<file path="config.mk">
export PLATFORM = asap7
export DESIGN_NAME = vslc_servo_bank
export DESIGN_NICKNAME = d
export VERILOG_FILES = /design/src/rtl/vslc_servo_bank.sv
export SDC_FILE = /design/constraint.sdc
export NUM_CORES = 1
export LEC_CHECK = 0
export BUFFER_PORTS_ARGS = -buffer_cell BUFx3_ASAP7_75t_R
export CAP_MARGIN = 10
export CORE_ASPECT_RATIO = 0.6
export CORE_MARGIN = 1
export CORE_UTILIZATION = 41
export CORNER = TC
export CTS_BUF_LIST = BUFx8_ASAP7_75t_R
export DETAILED_ROUTE_END_ITERATION = 10
export PLACE_DENSITY = 0.55
export SYNTH_ARGS = -nofsm -noshare
export SYNTH_HDL_FRONTEND = slang
export SYNTH_SLANG_ARGS = --single-unit
</file>
<file path="constraint.sdc">
# times in ps, capacitances in fF
create_clock -name clk -period 450 [get_ports clk]
set_input_delay 0 -clock clk [delete_from_list [all_inputs] [get_ports clk]]
set_output_delay 0 -clock clk [all_outputs]
set_load 5 [all_outputs]
</file>
<file path="src/rtl/vslc_servo_bank.sv">
// Bank of NCH servo PWM channels sharing one prescaled frame counter.
// Writes land in shadow registers; active registers reload at the frame wrap.
module vslc_servo_bank #(
  parameter int NCH          = 4,
  parameter int CLK_DIV      = 0,
  parameter int PERIOD_TICKS = 20000,
  parameter int MIN_TICKS    = 1000,
  parameter int POS_W        = 8,
  parameter int SCALE        = 4
) (
  input  logic             clk,
  input  logic             rst_n,
  input  logic             wr_en,
  input  logic [2:0]       wr_ch,
  input  logic [POS_W-1:0] wr_pos,
  input  logic             wr_ena,
  output logic [NCH-1:0]   servo_out,
  output logic             frame_start,
  output logic             tick
);

  localparam int FCW = $clog2(PERIOD_TICKS);
  localparam int PSW = (CLK_DIV > 0) ? $clog2(CLK_DIV + 1) : 1;
  localparam logic [PSW-1:0] PS_LAST = PSW'(CLK_DIV);
  localparam logic [FCW-1:0] FC_LAST = FCW'(PERIOD_TICKS - 1);

  if (MIN_TICKS + ((1 << POS_W) - 1) * SCALE >= PERIOD_TICKS) begin : g_bad_range
    $error("vslc_servo_bank: widest pulse does not fit in the frame");
  end
  if (NCH < 1 || NCH > 8) begin : g_bad_nch
    $error("vslc_servo_bank: NCH must be 1..8");
  end

  logic [PSW-1:0]   psc_q, psc_d;
  logic [FCW-1:0]   fc_q, fc_d;
  logic             tick_q;
  logic             ps_wrap, fc_wrap;
  logic [NCH-1:0]   sh_ena_q, ac_ena_q;
  logic [POS_W-1:0] sh_pos_q [NCH];
  logic [POS_W-1:0] ac_pos_q [NCH];
  logic [FCW-1:0]   width    [NCH];
  logic [NCH-1:0]   servo_q, servo_d;

  assign ps_wrap = (psc_q == PS_LAST);
  assign fc_wrap = ps_wrap && (fc_q == FC_LAST);
  assign psc_d   = ps_wrap ? '0 : psc_q + 1'b1;
  assign fc_d    = fc_wrap ? '0 : (ps_wrap ? fc_q + 1'b1 : fc_q);

  always_comb begin
    servo_d = '0;
    for (int i = 0; i < NCH; i++) begin
      width[i]   = FCW'(MIN_TICKS) + FCW'(ac_pos_q[i]) * FCW'(SCALE);
      servo_d[i] = ac_ena_q[i] && (fc_q < width[i]);
    end
  end

  always_ff @(posedge clk or negedge rst_n) begin
    if (!rst_n) begin
      psc_q    <= '0;
      fc_q     <= '0;
      tick_q   <= 1'b0;
      servo_q  <= '0;
      sh_ena_q <= '0;
      ac_ena_q <= '0;
      for (int i = 0; i < NCH; i++) begin
        sh_pos_q[i] <= '0;
        ac_pos_q[i] <= '0;
      end
    end else begin
      psc_q   <= psc_d;
      fc_q    <= fc_d;
      tick_q  <= ps_wrap;
      servo_q <= servo_d;
      // active takes the pre-write shadow when a write hits the wrap edge
      for (int i = 0; i < NCH; i++) begin
        if (fc_wrap) begin
          ac_ena_q[i] <= sh_ena_q[i];
          ac_pos_q[i] <= sh_pos_q[i];
        end
        if (wr_en && (wr_ch == 3'(i))) begin
          sh_ena_q[i] <= wr_ena;
          sh_pos_q[i] <= wr_pos;
        end
      end
    end
  end

  assign servo_out   = servo_q;
  assign tick        = tick_q;
  assign frame_start = fc_wrap;

endmodule
</file>
==> flow_metrics.tcl <==
set metrics [dict create \
    min_period_over_period_pct 84.87 \
    mostFrequentLayoutCell "TIEHIx1" \
    cp_max_fo 8 \
    finalHoldViolCount 0 \
    yosysUniqueCellTypes 31 \
    fin_worst_skew_ps 4.290 \
    dieHeight_um 12.32 \
    max-vdd-ir-drop_v 0.002107 \
    fp-row-count 37 \
    synth_area_um2 72.75 \
    numCtsBuffers 9 \
    layout.nets 640 \
    syn-instance-count 489 \
    dr_wl_m3_um 586 \
    finalSetupViolCount 0 \
    drive_above_1_share_pct 36.03 \
    overflow 0 \
    rsz0062_at_grt "false" \
    syn_avg_cell_area_um2 0.1488 \
    synth_top_area_share_pct 47.94 \
    final_cell_mix "TIEHIx1, DFFASRHQNx1, OA21x2" \
    fin_util_pct 49.43 \
    seq_area_frac_synth_pct 47.94 \
    arrival_ps 432 \
    fin_crit_ps 381.9 \
    grt_usage_pct 7.489 \
    fp.coreArea_um2 171.0 \
    path_class "reg -> reg" \
    yosysTopAreaCell "DFFASRHQNx1" \
    yosys-top-cells-area "DFFASRHQNx1, OA21x2, NAND2x1" \
    yosysWarnings 1 \
    cts_tree "done" \
    drt_iter0_drc 135 \
    drv_cap 0 \
    worstMarginPinSlew_ps 200.9 \
    start_util_pct 42.54 \
    vias_per_cell 6.810 \
    cts_setup_buffers 0 \
    m2_length_um 690 \
    ant_nets 0 \
    wl_m4_um 78 \
    cp-end-kind "register" \
    cts_max_level 3 \
    cts.path.max_buffers 2 \
    clock_latency_ps 57 \
    power_density_nw_per_um2 5323 \
    p_leak_nw 68.87 \
    grt_max_degree 65 \
    routabilityCongestion 0.5404 \
    cp.required_ps 501 \
    critPathLaunchType "register" \
    fmax_ghz 2.618 \
    hp-class "in -> async" \
    wirelength_um 1376 \
    clk_pin_slew_ps 20 \
    tns_ps 0 \
    wire_per_inst_um 1.955 \
    slew_viol_final 0 \
    synth-seq-cells 92 \
    pin_count 21 \
    relSlewSlack_pct 37.21 \
    route.detailed.drc 0 \
    via_count 4794 \
    drt-pass1-iter-count 3 \
    synthToLayoutAreaGrowth_pct 16.19 \
    status "finished, final reports clean" \
    fin_hold_ws_ps 1.666 \
    grt_pass1_wl_um 2208 \
    die-area_um2 236.5 \
    dpl.hpwl_um 967.7 \
    die_x_um 19.20 \
    grt_pass1_vias 4325 \
    cts_resized 0 \
    port_buffers 20 \
    cts-root-buf "BUFx8" \
    diodes 0 \
    numClockSinks 92 \
]
-- cell families (layout without fill, tap and decap cells) --
| group | count (synthesis) | after routing | share of synthesized area (%) |
|---|---|---|---|
| AND/OR/NAND/NOR | 144 | 144 | 17.74 |
| buffers and inverters | 71 | 120 | 5.451 |
| adder cells (fa/ha/maj) | 6 | 6 | 1.082 |
| AO/OA/AOI/OAI | 151 | 151 | 22.44 |
| flip-flops | 92 | 92 | 47.94 |
| other | 1 | 93 | 0.06012 |
| XOR/XNOR | 24 | 24 | 5.291 |
-- report_power, final --
part	total, mW	switching (mW)	internal [mW]
Sequential	0.211	0.0186	0.193
Combinational	0.0580	0.0260	0.0320
Clock	0.180	0.101	0.0795
-- stage by stage --
| stage | total power [mW] | setup slack, ps | cell area (µm²) | cells |
|---|---|---|---|---|
| floorplan | 0.2534 | 91.56 | 76.78 | 581 |
| global placement | 0.2675 | 74.91 | 79.37 | 655 |
| detailed placement | 0.2678 | 71.76 | 79.37 | 655 |
| CTS | 0.4525 | 68.35 | 84.17 | 699 |
| global route | 0.4658 | 59.05 | 84.53 | 704 |
| finish | 0.4499 | 68.10 | 84.53 | 704 |
-- layout make-up --
| type | count | area [µm²] |
|---|---|---|
| Inverter | 44 | 1.925 |
| Fill cell | 898 | 86.47 |
| Tap cell | 74 | 2.158 |
| Clock inverter | 7 | 1.181 |
| Clock buffer | 9 | 1.575 |
| Sequential cell | 92 | 34.88 |
| Timing Repair Buffer | 60 | 4.884 |
| Tie cell | 93 | 4.068 |
| Multi-Input combinational cell | 325 | 33.87 |
-- sequential cells by signal (all words and copies together), names as in the netlist --
name and flops:
fc_q 15, sh_pos_q 32, tick 1, sh_ena_q 4, ac_pos_q 32, servo_out 4, ac_ena_q 4
-- critical path: stages, from the launching register on --
cell	delay, ps
DFFASRHQNx1	87
OR5x1	66
OR4x1	47
OR2x2	31
OR3x1	41
OR3x1	44
OA211x2	37
AO21x1	23
-- cells in the mapped netlist, drive strengths merged --
library cell / instances
DFFASRHQN: 92
OR4: 1
OR5: 1
NOR3: 1
OA21: 78
AND3: 9
INV: 44
NAND2: 74
AO22: 8
AOI21: 10
OR2: 4
TIEHI: 1
OA22: 1
AO21: 25
XOR2: 4
OA211: 11
NOR2: 5
BUF: 27
AO32: 1
OR3: 20
AND2: 24
NAND3: 2
XNOR2: 20
OA222: 1
MAJ: 6
AND4: 3
AO222: 2
OAI21: 5
AOI22: 3
AO221: 6
-- metal layers --
metal	vias to the layer above	global-route usage (%)	part of all wire (%)
M7	-	0	0
M6	0	0	0
M5	0	1.549	1.5
M4	19	2.192	5.7
M3	168	12.84	43
M2	2784	20.42	50
M1	1823	-	-
-- path summary, 6_finish.rpt --
check | startpoint | endpoint | slack, ps | cells after the start
max reg2reg | fc_q[2] | fc_q[14] | 68 | 7
max in group asynchronous | rst_n | fc_q[10] | 363 | 5
max | fc_q[2] | fc_q[14] | 68 | 7
min in group clk | wr_ena | sh_ena_q[0] | 3 | 4
min | rst_n | sh_pos_q[16] | 2 | 5
min reg2reg | sh_pos_q[4] | ac_pos_q[4] | 58 | 1
-- repair_timing --
item / CTS / global route
endpoints found under the hold margin: 77 / 7
endpoints found under the setup margin: 0 / 0
hold buffers: 28 / 5
(Power assumes the default switching activity.)
